$ cat src/rtl/msg_scan_driver.sv
// msg_scan_driver: multiplexed digit scanner that shows one of eight built-in messages.
// Blinking is compiled in only when MSG_SCAN_BLINK_EN is defined; otherwise blink_on is ignored.
module msg_scan_driver #(
  parameter int NDIGITS      = 4,
  parameter int CHAR_W       = 4,
  parameter int SCAN_DIV     = 1000,
  parameter int BLINK_FRAMES = 64
) (
  input  logic               clk,
  input  logic               rst_n,
  input  logic [2:0]         msg_sel,
  input  logic               msg_load,
  input  logic               blank,
  input  logic               blink_on,
  output logic [NDIGITS-1:0] digit_en,
  output logic [CHAR_W-1:0]  char_code,
  output logic               frame_tick
);

  localparam int PRE_W = $clog2(SCAN_DIV);
  localparam int IDX_W = (NDIGITS > 1) ? $clog2(NDIGITS) : 1;
  localparam logic [CHAR_W-1:0] BL       = '1;
  localparam logic [PRE_W-1:0]  PRE_LAST = PRE_W'(SCAN_DIV - 1);
  localparam logic [IDX_W-1:0]  IDX_LAST = IDX_W'(NDIGITS - 1);

  typedef logic [CHAR_W-1:0] code_t;

  logic [PRE_W-1:0]    pre;
  logic [IDX_W-1:0]    idx;
  logic [4*CHAR_W-1:0] msg;
  logic                pre_tc;
  logic                disp_on;
  code_t               cur_code;

  function automatic code_t gl(input logic [3:0] g);
    return code_t'(g);
  endfunction

  // packed as {digit3, digit2, digit1, digit0}
  function automatic logic [4*CHAR_W-1:0] lookup(input logic [2:0] sel);
    logic [4*CHAR_W-1:0] r;
    case (sel)
      3'd1:    r = {gl(4'h8), gl(4'h0), gl(4'hA), gl(4'h3)};
      3'd2:    r = {BL,       gl(4'h0), gl(4'h2), gl(4'h2)};
      3'd3:    r = {BL,       gl(4'h8), gl(4'h9), gl(4'h1)};
      3'd4:    r = {BL,       gl(4'h4), gl(4'h5), gl(4'h9)};
      3'd5:    r = {BL,       gl(4'h2), gl(4'hC), gl(4'hA)};
      default: r = {4{BL}};
    endcase
    return r;
  endfunction

  assign pre_tc     = (pre == PRE_LAST);
  assign frame_tick = pre_tc && (idx == IDX_LAST);

  always_ff @(posedge clk or negedge rst_n) begin
    if (!rst_n) begin
      pre <= '0;
      idx <= '0;
    end else begin
      pre <= pre_tc ? '0 : pre + PRE_W'(1);
      if (pre_tc) idx <= (idx == IDX_LAST) ? '0 : idx + IDX_W'(1);
    end
  end

  // loads never touch the scan counters, so the display keeps its cadence
  always_ff @(posedge clk or negedge rst_n) begin
    if (!rst_n)        msg <= {4{BL}};
    else if (msg_load) msg <= lookup(msg_sel);
  end

`ifdef MSG_SCAN_BLINK_EN
  localparam int FC_W = (BLINK_FRAMES > 1) ? $clog2(BLINK_FRAMES) : 1;
  localparam logic [FC_W-1:0] FC_LAST = FC_W'(BLINK_FRAMES - 1);

  logic [FC_W-1:0] fcnt;
  logic            phase;

  always_ff @(posedge clk or negedge rst_n) begin
    if (!rst_n) begin
      fcnt  <= '0;
      phase <= 1'b1;
    end else if (!blink_on) begin
      fcnt  <= '0;
      phase <= 1'b1;
    end else if (frame_tick) begin
      if (fcnt == FC_LAST) begin
        fcnt  <= '0;
        phase <= ~phase;
      end else begin
        fcnt <= fcnt + FC_W'(1);
      end
    end
  end

  // blink_on low gates the display back on without waiting for the phase register
  assign disp_on = ~blank & (~blink_on | phase);
`else
  logic unused_blink;
  assign unused_blink = blink_on & (BLINK_FRAMES > 0);
  assign disp_on      = ~blank;
`endif

  // positions at or above 4 have no table entry and stay blank
  always_comb begin
    cur_code = BL;
    for (int i = 0; i < 4; i++) begin
      if (int'(idx) == i) cur_code = msg[i*CHAR_W +: CHAR_W];
    end
  end

  assign digit_en  = disp_on ? (NDIGITS'(1) << idx) : '0;
  assign char_code = disp_on ? cur_code : BL;

endmodule

$ cat config.mk
export PLATFORM = ihp-sg13g2
export DESIGN_NAME = msg_scan_driver
export DESIGN_NICKNAME = d
export VERILOG_FILES = /design/src/rtl/msg_scan_driver.sv
export SDC_FILE = /design/constraint.sdc
export NUM_CORES = 1
export LEC_CHECK = 0
export BUFFER_PORTS_ARGS = -buffer_cell sg13g2_buf_2
export CAP_MARGIN = 20
export CELL_PAD_IN_SITES_DETAIL_PLACEMENT = 1
export CELL_PAD_IN_SITES_GLOBAL_PLACEMENT = 1
export CORE_MARGIN = 24
export CORE_UTILIZATION = 31
export DETAILED_ROUTE_END_ITERATION = 6
export PLACE_DENSITY = 0.7
export SYNTH_ARGS = -nofsm -noshare
export SYNTH_HDL_FRONTEND = slang
export SYNTH_SLANG_ARGS = --single-unit
$ cat constraint.sdc
create_clock -name clk -period 1.2 [get_ports clk]
set_clock_uncertainty 0.05 [all_clocks]
set_input_delay 0.12 -clock clk [delete_from_list [all_inputs] [get_ports clk]]
set_output_delay 0.12 -clock clk [all_outputs]
set_load 0.01 [all_outputs]
==> results of run 1 <==
## path summary, 6_finish.rpt
check,to,cells past startpoint,slack (ps)
worst max-delay path,frame_tick,4,40
worst min-delay path,msg[0],2,50
worst max register to register,idx[1],6,80
worst min register to register,msg[5],2,260
max in group asynchronous,msg[11],2,700
min in group asynchronous,pre[3],1,110
## flip-flops by register name, summed over array words and instances, names as in the netlist
name / flops
msg: 11
pre: 10
idx: 2
## per-layer routing
| metal | vias up | wire, um | track usage (%) |
|---|---|---|---|
| Metal5 | - | 0 | 0 |
| Metal4 | 0 | 16 | 0 |
| Metal3 | 5 | 1678 | 4.820 |
| Metal2 | 513 | 2507 | 9.800 |
| Metal1 | 581 | - | - |
## metrics by stage
stage / power (mW) / instances
6_report: 1.495 / 180
5_1_grt: 1.557 / 180
4_1_cts: 1.504 / 169
3_5_place_dp: 1.192 / 162
3_3_place_gp: 1.187 / 162
2_1_floorplan: 1.146 / 139
## cell usage in the layout, fill, tap and decap left out, drive strengths merged
cell and n:
a21oi 13, a22oi 2, and3 1, and4 1
buf 47, dfrbpq 23, inv 9, mux2 7
nand2 8, nand2b 6, nand3 5, nand3b 2
nand4 5, nor2 13, nor2b 7, nor3 4
nor4 1, o21ai 17, or4 1, xnor2 6
xor2 2
## cell type report
class	instances	area (um2)	area share, %
Sequential cell	23	1138	42.92
Multi-Input combinational cell	101	1043	39.36
Timing Repair Buffer	42	348.4	13.14
Clock buffer	5	72.58	2.738
Inverter	8	43.55	1.643
Clock inverter	1	5.443	0.2053
## cells by family (layout without fill, tap and decap cells)
group                     after synthesis  in the layout  synth area share (%)
muxes                                   7              7                 5.627
DFF                                    23             23                 49.92
AOI/OAI and AO/OA                      32             32                 13.02
buffers and inverters                  15             56                 4.180
and+or+nand+nor                        54             54                 22.11
xor gates and xnor gates                8              8                 5.145
## repair_timing
action / 4_1_cts / 5_1_grt
gates resized for setup: 2 / 9
setup buffers: 1 / 11
setup endpoints to repair: 5 / 7
pin swaps: 2 / 4
## critical path: stages, from the launching register on
cell and delay [ps]:
dfrbpq_2 200, nand4_1 170, nor4_2 200, and3_1 150, buf_2 80
## power by group
group | switching, mW | internal, mW
logic | 0.0580 | 0.0487
clock network | 0.157 | 0.156
registers | 0.0129 | 1.06
total | 0.228 | 1.27
==> summary.md, run 1 <==
| Metric | Value |
|---|---|
| HP Start | `msg_load` |
| Nets | `approximately 190` |
| Fin. Hold Viols | `0` |
| Antenna diodes | `0` |
| Gr usage total | `under 10%` |
| Placer Congestion | `around 0.50` |
| Synth top area share | `around 50%` |
| FP Rows | `21` |
| CTS Root Cell | `buf_4` |
| Fin area | `2651 um2` |
| Mapped Nets | `between 100 and 150` |
| YS warnings | `1` |
| Initial antenna violation count | `0` |
| Vias/cell | `6.106` |
| Detailed Route WL | `between 4000 and 5000 um` |
| Clock sink count | `23` |
| Max-slew violations | `0` |
| Via Count | `1099` |
| CP startpoint | `pre[0]` |
| Fmax | `~860 MHz` |
| Top post-synthesis cells by area | `dfrbpq_1 (50%), o21ai_1 (6.8%), mux2_1 (5.6%)` |
| Die height | `between 100 and 150 um` |
| Nature of the critical path endpoint | `output pin` |
| Min setup slack post-route | `42.73 ps` |
| Vias in the first global route | `around 1200` |
| TritonRoute pass-1 iters | `4` |
| Critical path class | `register to output pin` |
| Min cycle time layout | `1157 ps` |
| Core area | `about 6700 um2` |
| Fin util | `39.31%` |
| Routed Antenna Nets | `0` |
| # H-tree levels | `2` |
| Die W | `133.3 um` |
| Average size of a mapped cell | `16.24 um2` |
| Worst EP arrival | `990 ps` |
| Slew @ Worst Pin | `between 200 and 250 ps` |
| Number of buffers inserted by hold repair at cts | `0` |
| Clk buf depth | `2` |
| Worst hold slack | `53.02 ps` |
| CTS tree | `done` |
| Largest net degree at the start of global routing | `9` |
| # setup viols final | `0` |
| Synth area leader | `dfrbpq_1` |
| Pwr per Cell Area | `approximately 560 nW/um2` |
| Worst vdd ir | `0.001760 V` |
| Startpoint Class | `register` |
| Global-route wire length before repair | `7185 um` |
| # IOs | `17` |
| Top FF cell, synth | `dfrbpq_1` |
| Max Cap Viol | `0` |
| Synthesized flop and latch total | `23` |
| Number of fillers in the final layout | `489` |
| Initial DRC count | `54` |
| Critical path peak fanout | `4` |
| Total die area | `between 15000 and 20000 um2` |
| Synth unique cells | `22` |
| DP HPWL | `between 3000 and 4000 um` |
| Tapcells | `0` |
| Mean routed wirelength per cell | `between 20 and 25 um` |
| Cell with the most instances after synthesis | `dfrbpq_1` |
| Grt total ovfl | `0` |
| Total CTS buffers | `5` |
| Starting Density | `about a third` |
| RSZ-0062 raised after global routing | `true` |
| I/O Buffers | `15` |
| Post-synthesis sequential area ratio | `about half` |
| Max-fanout violation count | `0` |
| Cell area after placement | `2451 um2` |
| Setup WS pre-CTS | `roughly 57 ps` |
| Worst-path clk slew | `40 ps` |
| Clock latency on the worst-skew pair | `about 190 ps` |
| Crit share post-route | `96.44%` |
| Critical R2R Launch | `pre[0]` |
| Layout cell share with drive strength beyond 1 | `17.22%` |
| Cell area after synthesis | `2257 um2` |
| Setup TNS | `0 ps` |
| Post-synthesis cell count | `roughly 140` |
| Worst Path Required | `approximately 1000 ps` |
| Leak | `250.9 nW` |
| Number of remaining DRC errors | `0` |
| Rel. slew slack | `91.15%` |
| Tightest Hold Check Type | `input pin to register` |
| Area Overhead vs Synth | `17.44%` |
| Post-synth top cells | `dfrbpq_1 (23), o21ai_1 (17), a21oi_1 (13), nor2_1 (13), inv_1 (8)` |
| Status | `finished clean` |
Note: power is estimated with default switching activity, not from simulation.
==> run 2, diff against run 1 <==
- RECOVER_POWER: not set -> 50
==> run 2 against run 1 <==
Count of clock-buffer cells in the layout did not move; flip-flop and latch count stayed put; sequential power is essentially flat; hold slack better by 42 ps; combinational power is essentially flat; core utilization is 0.081 points lower; maximum frequency is essentially flat; setup slack barely moved; sequential share of layout area up 0.088 points; clock power barely moved; largest cell class unchanged; die area stayed put; highest routed layer unchanged; routed wire length up 0.17%.
==> summary.md, run 2 (synthesized netlist as in run 1, its figures left out) <==
| Metric | Value |
|---|---|
| Status | `finished clean` |
| Worst-path clk slew | `40 ps (about the same)` |
| Most common cell after layout, fill and taps aside | `buf_1` |
| Worst hold slack | `94.52 ps (+41.50 ps)` |
| Critical path peak fanout | `4 (unchanged)` |
| Slew @ Worst Pin | `222.2 ps (+0.2694 ps)` |
| DP HPWL | `3218 um (unchanged)` |
| Rel. slew slack | `91.14% (about the same)` |
| Worst path slowest cell | `dfrbpq_2` |
| Setup TNS | `0 ps (unchanged)` |
| Switching Fraction | `15.28% (+0.019 points)` |
| I/O Buffers | `15 (unchanged)` |
| FP Rows | `21 (unchanged)` |
| Fmax | `864.1 MHz (about the same)` |
| Nature of the critical path endpoint | `output pin` |
| Number of fillers in the final layout | `491 (+0.41%)` |
| Die height | `133.3 um (unchanged)` |
| Tapcells | `0 (unchanged)` |
| Area Overhead vs Synth | `17.20%` |
| Critical path buffers and inverters | `1 (unchanged)` |
| Worst vdd ir | `0.001760 V (about the same)` |
| Gr usage total | `3.506% (unchanged)` |
| Largest net degree at the start of global routing | `9 (unchanged)` |
| Mean routed wirelength per cell | `23.38 um (+0.17%)` |
| Starting Density | `33.47% (unchanged)` |
| Cell area after placement | `2451 um2 (unchanged)` |
| Pwr per Cell Area | `564.9 nW/um2 (+0.14%)` |
| Placer Congestion | `0.4997 (unchanged)` |
| Vias in the first global route | `1187 (unchanged)` |
| Antenna diodes | `0 (unchanged)` |
| Global-route wire length before repair | `7185 um (unchanged)` |
| Routed wl Metal3 | `1690 um (+0.72%)` |
| CTS Root Cell | `buf_4` |
| Sequential Power Share | `72.0% (about the same)` |
| Delay-heaviest family, CP | `simple AND/OR/NAND/NOR gates` |
| Layout cell share with drive strength beyond 1 | `15.56% (-1.7 points)` |
| Top flop regs | `msg (11), pre (10), idx (2)` |
| RSZ-0062 raised after global routing | `true` |
| Clock share of power | `21.0% (about the same)` |
| CTS tree | `done` |
| Largest reg by FF count | `msg` |
| Detailed Route WL | `4209 um (+0.17%)` |
| Worst Path Required | `1030 ps (about the same)` |
| Total CTS buffers | `5 (unchanged)` |
| Routed Antenna Nets | `0 (unchanged)` |
| Fin area | `2645 um2 (-0.21%)` |
| Nets | `189 (unchanged)` |
| # H-tree levels | `2 (unchanged)` |
| Die W | `133.3 um (unchanged)` |
| Total die area | `17780 um2 (unchanged)` |
| Min cycle time layout | `1157 ps (-0.005100 ps)` |
| Via Count | `1101 (+0.18%)` |
| # IOs | `17 (unchanged)` |
| Initial DRC count | `47 (-13%)` |
| Metal4 wire len | `16 um (unchanged)` |
| Max-slew violations | `0 (unchanged)` |
| Tightest Hold Check Type | `input pin to register` |
| Logic pwr share | `7.1% (about the same)` |
| Clock sink count | `23 (unchanged)` |
| Fin. Hold Viols | `0 (unchanged)` |
| Startpoint Class | `register` |
| Largest register FFs | `11 (unchanged)` |
| Most frequent cells in the layout | `buf_1 (29), o21ai_1 (17), dfrbpq_1 (17)` |
| Worst EP arrival | `990 ps (about the same)` |
| Max Cap Viol | `0 (unchanged)` |
| Max-fanout violation count | `0 (unchanged)` |
| Clock latency on the worst-skew pair | `190 ps (about the same)` |
| Critical path class | `register to output pin` |
| Number of remaining DRC errors | `0 (unchanged)` |
| TritonRoute pass-1 iters | `4 (unchanged)` |
| Number of buffers inserted by hold repair at cts | `0 (unchanged)` |
| Vias/cell | `6.117 (+0.18%)` |
| DRT Metal2 WL | `2502 um (-0.20%)` |
| Crit share post-route | `96.44% (about the same)` |
| Leak | `250.7 nW (about the same)` |
| Int Power | `1.266 mW (about the same)` |
| Biggest cell delay along the critical path | `200 ps (about the same)` |
| Core area | `6744 um2 (unchanged)` |
| Switching power | `228.3 uW (about the same)` |
| Initial antenna violation count | `0 (unchanged)` |
| # setup viols final | `0 (unchanged)` |
| Grt total ovfl | `0 (unchanged)` |
| Cell Chain, Critical Path | `nand4_1, nor4_2, and3_1, buf_2` |
| Clk buf depth | `2 (unchanged)` |
| Power Total | `1.494 mW (about the same)` |
| Max Used Layer | `Metal4` |
run 2: changes by cell type in the layout (fill, tap and decap cells not counted):
cell   delta
buf_2     -3
buf_1     +3
run 2: path summary, 6_finish.rpt:
path	end	depth (start not counted)	slack, ps	startpoint
max	frame_tick	4	40	pre[0]
min	msg[0]	2	90	msg_load
max reg2reg	idx[1]	6	80	pre[0]
min reg2reg	msg[5]	2	260	msg[5]
max in group asynchronous	msg[11]	2	630	rst_n
min in group asynchronous	pre[3]	1	180	rst_n
run 2: through the flow:
stage               worst slack [ps]  cells  util, %
floorplan                      147.4    139        -
global placement               125.7    162    36.35
detailed placement             56.64    162    36.35
CTS                            8.774    169    37.66
global route                  -48.70    180    39.23
finish                         42.73    180    39.23
run 2: timing repair:
item                       CTS  global route
pin swaps                    2             4
setup buffers                1            11
setup endpoints to repair    5             7
gates resized for setup      2             9
run 2: worst reg2reg max path, delay by kind of cell (launching register included):
| family | cells | stage delay, ps |
|---|---|---|
| and+or+nand+nor | 3 | 430 |
| buffers and inverters | 2 | 230 |
| xor gates and xnor gates | 1 | 90 |
| DFF | 1 | 200 |
run 2: cell type report:
class | count | area (um2) | share of cell area [%]
inverter | 8 | 43.55 | 1.646
sequential | 23 | 1138 | 43.00
multi-input combinational | 101 | 1043 | 39.44
clock buffer | 5 | 72.58 | 2.743
timing repair buffer | 42 | 342.9 | 12.96
clock inverter | 1 | 5.443 | 0.2058
run 2: power by group through the flow:
stage	clock network [mW]	logic [mW]	registers [mW]
after floorplan	0	0.0653	1.08
after global placement	0	0.103	1.08
after detailed placement	0	0.107	1.08
after CTS	0.323	0.108	1.07
after global routing	0.356	0.122	1.08
final	0.314	0.106	1.08
run 2: per-layer routing:
metal | up-vias | global-route usage [%]
Metal5 | - | 0
Metal4 | 0 | 0
Metal3 | 5 | 4.820
Metal2 | 515 | 9.800
Metal1 | 581 | -
==> run 3, diff against run 2 <==
==> constraint.sdc (replaced) <==
create_clock -name clk -period 1.2 [get_ports clk]
set_clock_uncertainty 0.05 [all_clocks]
set_input_delay 0.06 -clock clk [delete_from_list [all_inputs] [get_ports clk]]
set_output_delay 0.06 -clock clk [all_outputs]
set_load 0.01 [all_outputs]
==> run 3 against run 2 <==
Die area did not move; final cell count fell by 5.0%; via count fell by 3.7%; flip-flop and latch count did not move; count of clock-buffer cells in the layout did not move; setup slack improved by 22 ps; design area fell by 3.1%; register-to-register slack improved by 30 ps; core utilization fell by 1.2 points; critical endpoint unchanged; largest power group unchanged.
==> summary.md, run 3 (synthesized netlist as in run 1, its figures left out) <==
| Metric | Value |
|---|---|
| Status | `finished clean` |
| R2R depth | `5 (-1)` |
| Critical path class | `register to output pin` |
| Max-slew violations | `0 (unchanged)` |
| Worst vdd ir | `0.002377 V (+35%)` |
| Worst hold slack | `26.20 ps (-68.32 ps)` |
| Total die area | `17780 um2 (unchanged)` |
| Clock sink count | `23 (unchanged)` |
| Vias/cell | `6.199 (+1.3%)` |
| Largest net degree at the start of global routing | `9 (unchanged)` |
| Initial antenna violation count | `0 (unchanged)` |
| Area Overhead vs Synth | `13.59%` |
| Die height | `133.3 um (unchanged)` |
| Most common cell after layout, fill and taps aside | `buf_1` |
| FP Rows | `21 (unchanged)` |
| Core area | `6744 um2 (unchanged)` |
| Critical R2R Launch | `pre[1]` |
| Multi-input logic area | `1036 um2 (-0.70%)` |
| Gr usage total | `3.308% (-0.20 points)` |
| Clk buf depth | `2 (unchanged)` |
| Rel. slew slack | `91.47% (+0.33 points)` |
| Fmax | `880.7 MHz (+1.9%)` |
| Top flop regs | `msg (11), pre (10), idx (2)` |
| Startpoint Class | `register` |
| Worst Path Required | `1090 ps (+60 ps)` |
| Register area | `1136 um2 (-0.16%)` |
| Routed Antenna Nets | `0 (unchanged)` |
| Nets | `180 (-4.8%)` |
| Biggest cell delay along the critical path | `230 ps (+30 ps)` |
| # H-tree levels | `2 (unchanged)` |
| Largest reg by FF count | `msg` |
| # IOs | `17 (unchanged)` |
| Cell area after placement | `2437 um2 (-0.59%)` |
| Initial DRC count | `49 (+4.3%)` |
| CTS tree | `done` |
| Die W | `133.3 um (unchanged)` |
| Tapcells | `0 (unchanged)` |
| Fin util | `38.01% (-1.2 points)` |
| Leak | `255.5 nW (+1.9%)` |
| I/O Buffers | `15 (unchanged)` |
| WHS Endpoint | `msg[1]` |
| Worst path slowest cell | `dfrbpq_2` |
| Pwr per Cell Area | `584.3 nW/um2 (+3.4%)` |
| Number of remaining DRC errors | `0 (unchanged)` |
| Cell Chain, Critical Path | `nand4_1, nor4_2, and3_1, buf_2` |
| Fin. Hold Viols | `0 (unchanged)` |
| Antenna diodes | `0 (unchanged)` |
| Global-route wire length before repair | `6789 um (-5.5%)` |
| Vias in the first global route | `1131 (-4.7%)` |
| Number of fillers in the final layout | `487 (-0.81%)` |
| Hold path depth | `2 (unchanged)` |
| Crit share post-route | `94.63% (-1.8 points)` |
| Clock latency on the worst-skew pair | `190 ps (about the same)` |
| Largest register FFs | `11 (unchanged)` |
| Critical path peak fanout | `6 (+2)` |
| Min cycle time layout | `1136 ps (-21.74 ps)` |
| Most frequent cells in the layout | `buf_1 (19), dfrbpq_1 (18), o21ai_1 (17)` |
| Placer Congestion | `0.5001 (about the same)` |
| Number of buffers inserted by hold repair at cts | `0 (unchanged)` |
| Total CTS buffers | `5 (unchanged)` |
| # setup viols final | `0 (unchanged)` |
| Worst-path clk slew | `40 ps (about the same)` |
| Slew @ Worst Pin | `213.9 ps (-8.333 ps)` |
| Reg-to-reg endpoint | `idx[1]` |
| Power Total | `1.498 mW (+0.23%)` |
| Flop2flop setup slack | `110 ps (+30 ps)` |
| Max-fanout violation count | `0 (unchanged)` |
| Worst EP arrival | `1030 ps (+40 ps)` |
| Starting Density | `33.47% (unchanged)` |
| Detailed Route WL | `4240 um (+0.74%)` |
| CTS Root Cell | `buf_4` |
| Setup TNS | `0 ps (unchanged)` |
| Fin area | `2564 um2 (-3.1%)` |
| Grt total ovfl | `0 (unchanged)` |
| Via Count | `1060 (-3.7%)` |
| Tightest Hold Check Type | `input pin to register` |
| TritonRoute pass-1 iters | `4 (unchanged)` |
| HP Start | `msg_load` |
| Layout cell share with drive strength beyond 1 | `15.20% (-0.35 points)` |
| Max Cap Viol | `0 (unchanged)` |
| Nature of the critical path endpoint | `output pin` |
| DP HPWL | `3349 um (+4.1%)` |
| Mean routed wirelength per cell | `24.80 um (+6.0%)` |
[run 3: changes by cell type in the layout (fill, tap and decap cells not counted), sizes merged]
| cell | delta |
|---|---|
| buf | -9 |
[run 3: where the power goes]
part,switching (mW),internal [mW]
Combinational,0.0567,0.0479
Sequential,0.0140,1.06
Clock,0.161,0.156
[run 3: cell type report]
class                           count  area share, %
Sequential cell                    23          44.30
Timing Repair Buffer               33          10.54
Multi-Input combinational cell    101          40.41
Clock inverter                      1         0.2123
Inverter                            8          1.699
Clock buffer                        5          2.831
[run 3: worst max-delay path by stage]
stage,cells past startpoint,endpoint,start
2_1_floorplan,4,idx[1],pre[5]
3_3_place_gp,4,frame_tick,pre[5]
3_5_place_dp,4,idx[1],pre[5]
4_1_cts,6,char_code[3],idx[0]
5_1_grt,4,frame_tick,pre[2]
6_report,4,frame_tick,pre[1]
[run 3: metal layers]
metal	vias up	track usage (%)	routed length (um)
Metal1	561	-	-
Metal2	495	8.812	2461
Metal3	4	4.880	1763
Metal4	0	0	15
Metal5	-	0	0
[run 3: critical path: cells and delay by family (launching register included)]
family | cells | cell delay (ps)
flops | 1 | 230
simple gates | 3 | 530
buf+inv | 1 | 80
[run 3: metrics by stage]
| stage | cells | setup WS, ps |
|---|---|---|
| after CTS | 167 | 13.15 |
| final | 171 | 64.48 |
| after detailed placement | 160 | 82.53 |
| after global routing | 171 | -4.193 |
| after floorplan | 139 | 162.6 |
| after global placement | 160 | 127.4 |
[run 3: repair_timing]
action	4_1_cts	5_1_grt
setup endpoints to repair	1	5
resized for setup	0	7
gates cloned	0	0
pin swaps	1	4
setup buffers	1	4
